`config.mk`:
```
export PLATFORM = asap7
export DESIGN_NAME = ipsxe_floating_point_fma_normalizer_v1_0
export DESIGN_NICKNAME = d
export VERILOG_FILES = /design/src/rtl/ipsxe_floating_point_fma_normalizer_v1_0_pkg.sv /design/src/rtl/ipsxe_floating_point_lzc_v1_0.sv /design/src/rtl/ipsxe_floating_point_register_v1_0.sv /design/src/rtl/ipsxe_floating_point_fma_normalizer_v1_0.sv
export SDC_FILE = /design/constraint.sdc
export NUM_CORES = 1
export LEC_CHECK = 0
export BUFFER_PORTS_ARGS = -buffer_cell BUFx2_ASAP7_75t_R
export CORE_UTILIZATION = 40
export CORNER = BC
export CTS_BUF_LIST = BUFx8_ASAP7_75t_R
export DETAILED_ROUTE_END_ITERATION = 10
export PLACE_DENSITY_LB_ADDON = 0.05
export SYNTH_ARGS = -nofsm -noshare
export SYNTH_HDL_FRONTEND = slang
export SYNTH_SLANG_ARGS = --single-unit
```
`constraint.sdc`:
```
# times in ps, capacitances in fF
create_clock -name i_clk -period 309 [get_ports i_clk]
set_input_delay 46.35 -clock i_clk [delete_from_list [all_inputs] [get_ports i_clk]]
set_output_delay 46.35 -clock i_clk [all_outputs]
set_load 2 [all_outputs]
```
`src/rtl/ipsxe_floating_point_fma_normalizer_v1_0_pkg.sv`:
```
// Shared floating-point helpers: bias and internal widths derived from the packed format.
// Functions serve parameterised modules; localparams describe the default single-precision format.
package ipsxe_floating_point_fma_normalizer_v1_0_pkg;

    localparam int DEF_EXP_WIDTH = 8;
    localparam int DEF_MAN_WIDTH = 23;

    function automatic int fp_bias(input int exp_width);
        return (1 << (exp_width - 1)) - 1;
    endfunction

    function automatic int fp_mag_width(input int man_width);
        return 2 * (man_width + 1) + 1;
    endfunction

    function automatic int fp_iexp_width(input int exp_width);
        return exp_width + 3;
    endfunction

    localparam int BIAS       = fp_bias(DEF_EXP_WIDTH);
    localparam int MAG_WIDTH  = fp_mag_width(DEF_MAN_WIDTH);
    localparam int IEXP_WIDTH = fp_iexp_width(DEF_EXP_WIDTH);

endpackage

```
`src/rtl/ipsxe_floating_point_lzc_v1_0.sv`:
```
// Leading-one detector: index of the most significant set bit plus an all-zero flag.
// Purely combinational, no flow control.
module ipsxe_floating_point_lzc_v1_0 #(
    parameter int WIDTH = 49,
    parameter int IDX_W = $clog2(WIDTH)
) (
    input  logic [WIDTH-1:0] vec,
    output logic [IDX_W-1:0] index,
    output logic             zero
);

    // Ascending scan: the last set bit seen is the most significant one.
    always_comb begin
        index = '0;
        zero  = 1'b1;
        for (int i = 0; i < WIDTH; i++) begin
            if (vec[i]) begin
                index = IDX_W'(i);
                zero  = 1'b0;
            end
        end
    end

endmodule

```
`src/rtl/ipsxe_floating_point_register_v1_0.sv`:
```
// Optional pipeline register with clock enable; latency 1 when ENABLE, else a wire.
// No backpressure: ce low simply holds the stored word.
module ipsxe_floating_point_register_v1_0 #(
    parameter int WIDTH  = 1,
    parameter bit ENABLE = 1'b1
) (
    input  logic             clk,
    input  logic             rst_n,
    input  logic             ce,
    input  logic [WIDTH-1:0] d,
    output logic [WIDTH-1:0] q
);

    generate
        if (ENABLE) begin : g_reg
            always_ff @(posedge clk or negedge rst_n) begin
                if (!rst_n) begin
                    q <= '0;
                end else if (ce) begin
                    q <= d;
                end
            end
        end else begin : g_wire
            assign q = d;
        end
    endgenerate

endmodule

```
`src/rtl/ipsxe_floating_point_fma_normalizer_v1_0.sv`:
```
// FMA normaliser: leading-one detect, align, round-to-nearest-even and pack to IEEE-754.
// Latency LATENCY_CONFIG enabled cycles (0..3); throughput 1/cycle, i_aclken low freezes all stages.
module ipsxe_floating_point_fma_normalizer_v1_0
    import ipsxe_floating_point_fma_normalizer_v1_0_pkg::*;
#(
    parameter int EXP_WIDTH      = 8,
    parameter int MAN_WIDTH      = 23,
    parameter int LATENCY_CONFIG = 3,
    parameter int W_USER         = 1
) (
    input  logic                                                  i_clk,
    input  logic                                                  i_rst_n,
    input  logic                                                  i_aclken,
    input  logic                                                  i_valid,
    input  logic [(2*(MAN_WIDTH+1)+1)+(EXP_WIDTH+1)+1-1:0]        i_add_out,
    input  logic [W_USER-1:0]                                     i_user,
    output logic                                                  o_valid,
    output logic [EXP_WIDTH+MAN_WIDTH:0]                          o_result,
    output logic [W_USER-1:0]                                     o_user
);

    localparam int EXP_BIAS = fp_bias(EXP_WIDTH);
    localparam int MAG_W    = fp_mag_width(MAN_WIDTH);
    localparam int IEXP_W   = fp_iexp_width(EXP_WIDTH);
    localparam int IDX_W    = $clog2(MAG_W);
    localparam int RES_W    = 1 + EXP_WIDTH + MAN_WIDTH;
    localparam int IN_W     = MAG_W + EXP_WIDTH + 2;

    localparam logic signed [IEXP_W-1:0] EXP_INF  = IEXP_W'((1 << EXP_WIDTH) - 1);
    localparam logic signed [IEXP_W-1:0] EXP_ZERO = '0;

    typedef struct packed {
        logic              vld;
        logic [W_USER-1:0] user;
        logic              sign;
        logic [EXP_WIDTH:0] exp_sum;
        logic [MAG_W-1:0]  mag;
        logic [IDX_W-1:0]  lead;
        logic              zero;
    } s1_t;

    typedef struct packed {
        logic              vld;
        logic [W_USER-1:0] user;
        logic              sign;
        logic [MAG_W-1:0]  aligned;
        logic [IEXP_W-1:0] exp;
        logic              zero;
    } s2_t;

    typedef struct packed {
        logic              vld;
        logic [W_USER-1:0] user;
        logic [RES_W-1:0]  result;
    } s3_t;

    s1_t s1_d, s1_q;
    s2_t s2_d, s2_q;
    s3_t s3_d, s3_q;

    logic [IDX_W-1:0] lead;
    logic             mag_zero;

    ipsxe_floating_point_lzc_v1_0 #(.WIDTH(MAG_W), .IDX_W(IDX_W)) u_lzc (
        .vec   (i_add_out[MAG_W-1:0]),
        .index (lead),
        .zero  (mag_zero)
    );

    always_comb begin
        s1_d         = '0;
        s1_d.vld     = i_valid;
        s1_d.user    = i_user;
        s1_d.sign    = i_add_out[IN_W-1];
        s1_d.exp_sum = i_add_out[IN_W-2 -: EXP_WIDTH+1];
        s1_d.mag     = i_add_out[MAG_W-1:0];
        s1_d.lead    = lead;
        s1_d.zero    = mag_zero;
    end

    ipsxe_floating_point_register_v1_0 #(.WIDTH($bits(s1_t)), .ENABLE(LATENCY_CONFIG >= 1)) u_reg_s1 (
        .clk(i_clk), .rst_n(i_rst_n), .ce(i_aclken), .d(s1_d), .q(s1_q)
    );

    // Leading one moves to the top bit (hidden-bit position of the aligned word).
    always_comb begin
        s2_d         = '0;
        s2_d.vld     = s1_q.vld;
        s2_d.user    = s1_q.user;
        s2_d.sign    = s1_q.sign;
        s2_d.zero    = s1_q.zero;
        s2_d.aligned = s1_q.mag << (IDX_W'(MAG_W - 1) - s1_q.lead);
        s2_d.exp     = IEXP_W'(s1_q.exp_sum) + IEXP_W'(s1_q.lead)
                     - IEXP_W'(EXP_BIAS + 2 * MAN_WIDTH);
    end

    ipsxe_floating_point_register_v1_0 #(.WIDTH($bits(s2_t)), .ENABLE(LATENCY_CONFIG >= 2)) u_reg_s2 (
        .clk(i_clk), .rst_n(i_rst_n), .ce(i_aclken), .d(s2_d), .q(s2_q)
    );

    logic [MAN_WIDTH:0]         kept;
    logic                       guard;
    logic                       sticky;
    logic                       inc;
    logic                       carry;
    logic [MAN_WIDTH-1:0]       frac;
    logic signed [IEXP_W-1:0]   exp_rnd;

    always_comb begin
        kept    = s2_q.aligned[MAG_W-1 -: MAN_WIDTH+1];
        guard   = s2_q.aligned[MAN_WIDTH+1];
        sticky  = |s2_q.aligned[MAN_WIDTH:0];
        inc     = guard & (sticky | kept[0]);
        // All-ones significand rolls over: fraction wraps to zero, exponent bumps.
        carry   = inc & (&kept);
        frac    = kept[MAN_WIDTH-1:0] + MAN_WIDTH'(inc);
        exp_rnd = $signed(s2_q.exp) + IEXP_W'(carry);

        s3_d      = '0;
        s3_d.vld  = s2_q.vld;
        s3_d.user = s2_q.user;
        if (s2_q.zero) begin
            s3_d.result = '0;
        end else if (exp_rnd >= EXP_INF) begin
            s3_d.result = {s2_q.sign, {EXP_WIDTH{1'b1}}, {MAN_WIDTH{1'b0}}};
        end else if (exp_rnd <= EXP_ZERO) begin
            s3_d.result = {s2_q.sign, {(RES_W-1){1'b0}}};
        end else begin
            s3_d.result = {s2_q.sign, exp_rnd[EXP_WIDTH-1:0], frac};
        end
    end

    ipsxe_floating_point_register_v1_0 #(.WIDTH($bits(s3_t)), .ENABLE(LATENCY_CONFIG >= 3)) u_reg_s3 (
        .clk(i_clk), .rst_n(i_rst_n), .ce(i_aclken), .d(s3_d), .q(s3_q)
    );

    assign o_valid  = s3_q.vld;
    assign o_result = s3_q.result;
    assign o_user   = s3_q.user;

endmodule

```
==> impl_metrics.csv, run 1 <==
group,metric,value,unit
run_status,status,"finished clean",
power_and_ir_drop,irDropWorstVdd,4.14,mV
worst_setup_path,start_kind,"flip-flop",
worst_setup_path,crit_path_end_kind,"flip-flop",
logic_synthesis,ys_seq_area_share,37.1,%
timing,setup_violations,0,
floorplanning,die_h,22.5,um
logic_synthesis,synthCells,1275,
worst_setup_path,r2r.worst_path.cells,9,
placed_design,pre_cts_ws,-3.49,ps
layout,final_nets,1595,
routing,wirelength,4050,um
timing,layout_setup_ws,3.53,ps
floorplanning,core,414,um2
timing,hold_slack,5.91,ps
layout,instances_no_fill,1691,
logic_synthesis,yosys_warnings,1,
worst_setup_path,required,345,ps
cts,cts.sinks,165,
layout,diodes,0,
logic_synthesis,ys_ff_latch,165,
global_route,grt_first_pass_wirelength,6310,um
cts,clk_pin_slew,14,ps
timing,worstMarginPinSlew,229,ps
timing,fin_crit_sh,98.9,%
cts,cts_buffer_depth,2,
logic_synthesis,synth_cell_types,41,
cts,clock_latency,52,ps
global_route,grt-ovfl-total,0,
timing,final.setup_skew,4.35,ps
worst_setup_path,path_class,"flip-flop to flip-flop",
placed_design,numPortBuffers,97,
layout,area_growth,13.5,%
layout,seqCellArea,62.5,um2
timing,max_freq,3.27,GHz
timing,hold_viol,0,
placed_design,dp_hpwl,3100,um
routing,firstDrtPassIters,4,
placed_design,placed_area,187,um2
timing,final_max_slew_viol_count,0,
worst_hold_path,hp-class,"input port to flip-flop",
logic_synthesis,syn_area_per_cell,0.132,um2
cts,cts_setup_buffers,0,
logic_synthesis,synth_area,169,um2
flow_run,cap_violations,0,
routing,initialDrtViolationCount,395,
routing,wire_per_inst,2.40,um
layout,drive_above_1_share,37.6,%
cts,cts_buffers,17,
logic_synthesis,synth_largest_area_cell,"DFFASRHQNx1",
global_route,grt_max_degree,99,
layout,multiInputGateArea,95.5,um2
routing,vias,12600,
floorplanning,start_util,40.7,%
floorplanning,die_area,508,um2
floorplanning,io_pins,98,
placed_design,dp_cells,1658,
timing,tns,0,ps
worst_hold_path,hold_depth,2,
routing,viasPerCell,7.45,
layout,final_area,192,um2
cts,htree_levels,4,
placed_design,gp_congestion,0.581,
power_and_ir_drop,power.density,15400,mW/mm2
timing,fin_crit,305,ps
routing,drcViolationCount,0,
layout,fillers,2313,
timing,max_slew_margin,28.4,%
global_route,grt_pass1_vias,11500,
layout,final_cell_mix,"DFFASRHQNx1, TIEHIx1, AO21x1, OR2x2, BUFx2",
timing,rsz0062_at_grt,"true",
worst_setup_path,arrival,341,ps
floorplanning,die_w,22.5,um
layout,utilization,46.2,%
global_route,grt_usage,9.76,%
power_and_ir_drop,p_leak,100,nW
power_and_ir_drop,finalPower,2.94,mW
logic_synthesis,synth_top_cells_by_area,"DFFASRHQNx1, AO21x1, OA211x2",
cts,cts-root-buf,"BUFx8",
worst_setup_path,crit_path_max_fanout,12,
logic_synthesis,netlist.area_leader.share,37.1,%
cts,tritoncts,"done",
floorplanning,rows,75,
routing,drtAntennaViolNets,0,
==> layout make-up <==
cell class,count,area share [%]
Clock buffer,20,1.83
Inverter,91,2.09
Multi-Input combinational cell,927,49.8
Tap cell,150,2.28
Tie cell,165,3.77
Clock inverter,11,0.388
Sequential cell,165,32.7
Timing Repair Buffer,162,7.13
==> final timing paths <==
check / slack [ps] / to / from
min reg2reg: 38 / u_reg_s2.q[27]$_DFFE_PN0P_ / u_reg_s2.q[27]$_DFFE_PN0P_
max reg2reg: 4 / u_reg_s3.q[9]$_DFFE_PN0P_ / u_reg_s2.q[42]$_DFFE_PN0P_
max in group asynchronous: 213 / u_reg_s2.q[11]$_DFFE_PN0P_ / i_rst_n
max: 4 / u_reg_s3.q[9]$_DFFE_PN0P_ / u_reg_s2.q[42]$_DFFE_PN0P_
min in group asynchronous: 11 / u_reg_s1.q[9]$_DFFE_PN0P_ / i_rst_n
min: 6 / u_reg_s1.q[59]$_DFFE_PN0P_ / i_add_out[52]
==> cells in the mapped netlist <==
| library cell | instances |
|---|---|
| AO222x2 | 2 |
| OR2x6 | 1 |
| AO221x1 | 10 |
| NOR2x1 | 82 |
| AO22x1 | 7 |
| MAJx2 | 1 |
| AND3x1 | 23 |
| NOR2x2 | 1 |
| AND2x2 | 55 |
| OR3x1 | 86 |
| OAI21x1 | 17 |
| AO31x2 | 1 |
| OA211x2 | 86 |
| XNOR2x2 | 21 |
| OR3x2 | 1 |
| BUFx6f | 2 |
| OA21x2 | 84 |
| XOR2x2 | 14 |
| DFFASRHQNx1 | 165 |
| AND4x1 | 12 |
| NAND3x1 | 2 |
| AO32x2 | 13 |
| NAND2x1 | 31 |
| FAx1 | 2 |
| OR4x1 | 24 |
| TIEHIx1 | 1 |
| AOI21x1 | 20 |
| OR5x1 | 4 |
| BUFx3 | 1 |
| AND4x2 | 1 |
| AND5x1 | 2 |
| BUFx2 | 89 |
| INVx1 | 91 |
| AO22x2 | 7 |
| OR2x2 | 96 |
| OAI22x1 | 35 |
| AO21x1 | 164 |
| AO32x1 | 6 |
| AOI22x1 | 1 |
| AOI211x1 | 11 |
| OA22x2 | 3 |
==> worst max-delay path: stages (launching register included) <==
cell and delay, ps:
DFFASRHQNx1 43, OR4x1 28, OR3x1 27, OR4x1 36, OR3x2 33, OR2x6 25
NOR2x2 8, AO21x1 20, AND4x2 39, AO32x2 27
==> routing by layer <==
metal / track usage [%] / wire length, um / vias to the layer above
M2: 23.7 / 1720 / 7151
M6: 0 / 0 / 0
M7: 0 / 0 / -
M5: 2.41 / 98 / 0
M3: 19.4 / 2010 / 495
M1: - / - / 4880
M4: 2.21 / 226 / 79
==> registers in the layout (all words and copies together) (netlist names) <==
name	cells
u_reg_s1.q	68
u_reg_s2.q	63
u_reg_s3.q	34
==> what timing repair did <==
action                                 CTS  global route
setup endpoints to repair               16            13
endpoints found under the hold margin    8             0
hold buffers                             1             0
gates cloned                             1             0
resized for setup                        1             0
pin swaps                                1             8
==> logic make-up after synthesis <==
| family | share of synthesized area, % |
|---|---|
| DFF | 37.1 |
| and+or+nand+nor | 22.4 |
| other | 0.0259 |
| AOI/OAI and AO/OA | 30.4 |
| adders and majority gates | 0.320 |
| xor gates and xnor gates | 3.33 |
| buffers and inverters | 6.43 |
==> power breakdown <==
group | switching, mW | leakage (nW) | internal [mW]
clock | 0.304 | 3.52 | 0.307
combinational | 0.692 | 78.2 | 0.738
sequential | 0.114 | 18.5 | 0.788
total | 1.11 | 100 | 1.83
Power figures use the tool's default switching activity.
==> run 2: changes to the inputs <==
--- a/config.mk
+++ b/config.mk
@@ -11,6 +11,7 @@
 export CTS_BUF_LIST = BUFx8_ASAP7_75t_R
 export DETAILED_ROUTE_END_ITERATION = 10
 export PLACE_DENSITY_LB_ADDON = 0.05
+export REMOVE_ABC_BUFFERS = 1
 export SYNTH_ARGS = -nofsm -noshare
 export SYNTH_HDL_FRONTEND = slang
 export SYNTH_SLANG_ARGS = --single-unit
==> run 2 against run 1 <==
Compared with the run above:
- worst hold slack lost 3.7 ps
- final area grew 0.57%
- first-iteration DRC count shrank 1.5%
- critical path depth grew 1
- critical endpoint is now u_reg_s2.q[59]$_DFFE_PN0P_
- largest power group unchanged
==> impl_metrics.csv, run 2 (synthesized netlist as in run 1, its figures left out) <==
group,metric,value,unit
floorplanning,die_w,22.5,um
layout,final_nets,1605,
routing,wire_per_inst,2.36,um
floorplanning,start_util,40.7,%
worst_setup_path,crit_top_cell,"OA211x2",
floorplanning,io_pins,98,
worst_setup_path,crit_path_end_kind,"flip-flop",
routing,vias,12700,
timing,final_max_slew_viol_count,0,
timing,max_freq,3.34,GHz
timing,worstMarginPinSlew,144,ps
worst_setup_path,crit_path_max_fanout,24,
worst_setup_path,r2r_end,"u_reg_s2.q[59]$_DFFE_PN0P_",
worst_setup_path,cp-startpoint,"u_reg_s1.q[2]$_DFFE_PN0P_",
timing,rsz0062_at_grt,"false",
global_route,top_usage_layer,"M2",
floorplanning,die_area,508,um2
routing,wirelength,4020,um
worst_setup_path,path_class,"flip-flop to flip-flop",
routing,dr_wl_m4,242,um
worst_setup_path,crit_chain,"BUFx6f -> AND2x2 -> XNOR2x2 -> BUFx3 -> OA21x2 -> OR3x1 -> OA211x2 -> AO21x1 -> OA211x2 -> AOI21x1",
routing,drtAntennaViolNets,0,
cts,clk_pin_slew,15,ps
floorplanning,rows,75,
floorplanning,core,414,um2
global_route,grt-ovfl-total,0,
layout,diodes,0,
power_and_ir_drop,irDropWorstVdd,4.15,mV
cts,cts.sinks,165,
global_route,grt_usage,9.52,%
timing,setup_violations,0,
global_route,m3_usage,19.0,%
power_and_ir_drop,finalPower,2.93,mW
cts,tritoncts,"done",
layout,utilization,46.5,%
cts,cts_resized,0,
cts,cts_buffer_depth,2,
worst_setup_path,r2r.worst_path.cells,10,
placed_design,gp_congestion,0.597,
layout,largest_register_ff_count,68,
worst_setup_path,start_kind,"flip-flop",
timing,tns,0,ps
cts,clock_latency,52,ps
timing,hold_viol,0,
timing,fin_crit,299,ps
placed_design,numPortBuffers,97,
global_route,grt_max_degree,65,
flow_run,cap_violations,0,
worst_setup_path,required,345,ps
cts,ctsHoldBuffers,0,
routing,drcViolationCount,0,
routing,wirelength_m2,1700,um
global_route,m4_usage,2.09,%
worst_setup_path,r2r_setup_slack,10,ps
cts,htree_levels,4,
worst_setup_path,r2r-start,"u_reg_s1.q[2]$_DFFE_PN0P_",
global_route,grt_first_pass_wirelength,6160,um
worst_setup_path,cp_slowest_cell,"DFFASRHQNx1",
worst_setup_path,worstSetupEndpoint,"u_reg_s2.q[59]$_DFFE_PN0P_",
routing,firstDrtPassIters,4,
routing,wl_m3,1980,um
power_and_ir_drop,p_leak,101,nW
worst_setup_path,arrival,336,ps
run_status,status,"finished clean",
power_and_ir_drop,power.density,15200,mW/mm2
routing,initialDrtViolationCount,389,
layout,drive_above_1_share,38.0,%
floorplanning,die_h,22.5,um
layout,top_register,"u_reg_s1.q",
global_route,use_m2,23.1,%
cts,cts_setup_buffers,0,
worst_setup_path,cp.depth,10,
layout,final_cell_mix,"DFFASRHQNx1, TIEHIx1, AO21x1, OR2x2, BUFx2",
worst_setup_path,crit_buf_inv,2,
timing,max_slew_margin,55.1,%
routing,viasPerCell,7.47,
layout,reg_top3,"u_reg_s1.q (68), u_reg_s2.q (63), u_reg_s3.q (34)",
timing,fin_crit_sh,96.9,%
timing,final.setup_skew,5.09,ps
global_route,grt_pass1_vias,11400,
timing,hold_slack,2.19,ps
cts,cts_buffers,17,
cts,cts-root-buf,"BUFx8",
worst_setup_path,crit_family,"compound AO/OA/AOI/OAI gates",
worst_setup_path,slowest_delay,50,ps
layout,area_growth,14.2,%
worst_hold_path,hp-class,"input port to asynchronous set/reset pin",
placed_design,dp_hpwl,3120,um
-- run 2: per-stage QoR --
step	std cells	worst slack [ps]	cell area, um2
after detailed placement	1668	9.61	188
after floorplan	1347	-213	169
after global routing	1699	3.62	193
after global placement	1668	10.1	188
after CTS	1697	6.23	192
final	1699	9.66	193
-- run 2: metal layers --
metal / up-vias / part of all wire (%)
M1: 4895 / -
M3: 483 / 49
M7: - / 0
M6: 0 / 0
M2: 7253 / 42
M5: 2 / 2.1
M4: 65 / 6.0
-- run 2: how the worst min path moves through the flow --
stage,startpoint,cells past startpoint,endpoint,slack (ps)
floorplan,i_rst_n,0,u_reg_s1.q[0]$_DFFE_PN0P_,29
global placement,u_reg_s2.q[22]$_DFFE_PN0P_,1,u_reg_s2.q[22]$_DFFE_PN0P_,38
detailed placement,u_reg_s2.q[32]$_DFFE_PN0P_,1,u_reg_s2.q[32]$_DFFE_PN0P_,38
CTS,i_add_out[52],2,u_reg_s1.q[59]$_DFFE_PN0P_,1
global route,i_add_out[53],2,u_reg_s1.q[60]$_DFFE_PN0P_,2
finish,i_rst_n,1,u_reg_s1.q[9]$_DFFE_PN0P_,2
-- run 2: report_power, final --
group	total, mW	switching [mW]	internal (mW)	leakage (nW)
Clock	0.592	0.299	0.293	3.40
Combinational	1.44	0.696	0.746	79.6
Sequential	0.897	0.109	0.788	18.5
-- run 2: cell type report --
class | instances | area (um2)
clock buffer | 19 | 3.32
clock inverter | 10 | 0.744
fill | 2314 | 222
inverter | 91 | 4.01
multi-input combinational | 926 | 95.3
sequential | 165 | 62.5
tap | 150 | 4.37
tie | 165 | 7.22
timing repair buffer | 173 | 15.1
-- run 2: worst register-to-register path, stage delays in order, from the launching register on --
cell and delay (ps):
DFFASRHQNx1 50, BUFx6f 24, AND2x2 28, XNOR2x2 41
BUFx3 29, OA21x2 19, OR3x1 19, OA211x2 26
AO21x1 16, OA211x2 23, AOI21x1 10
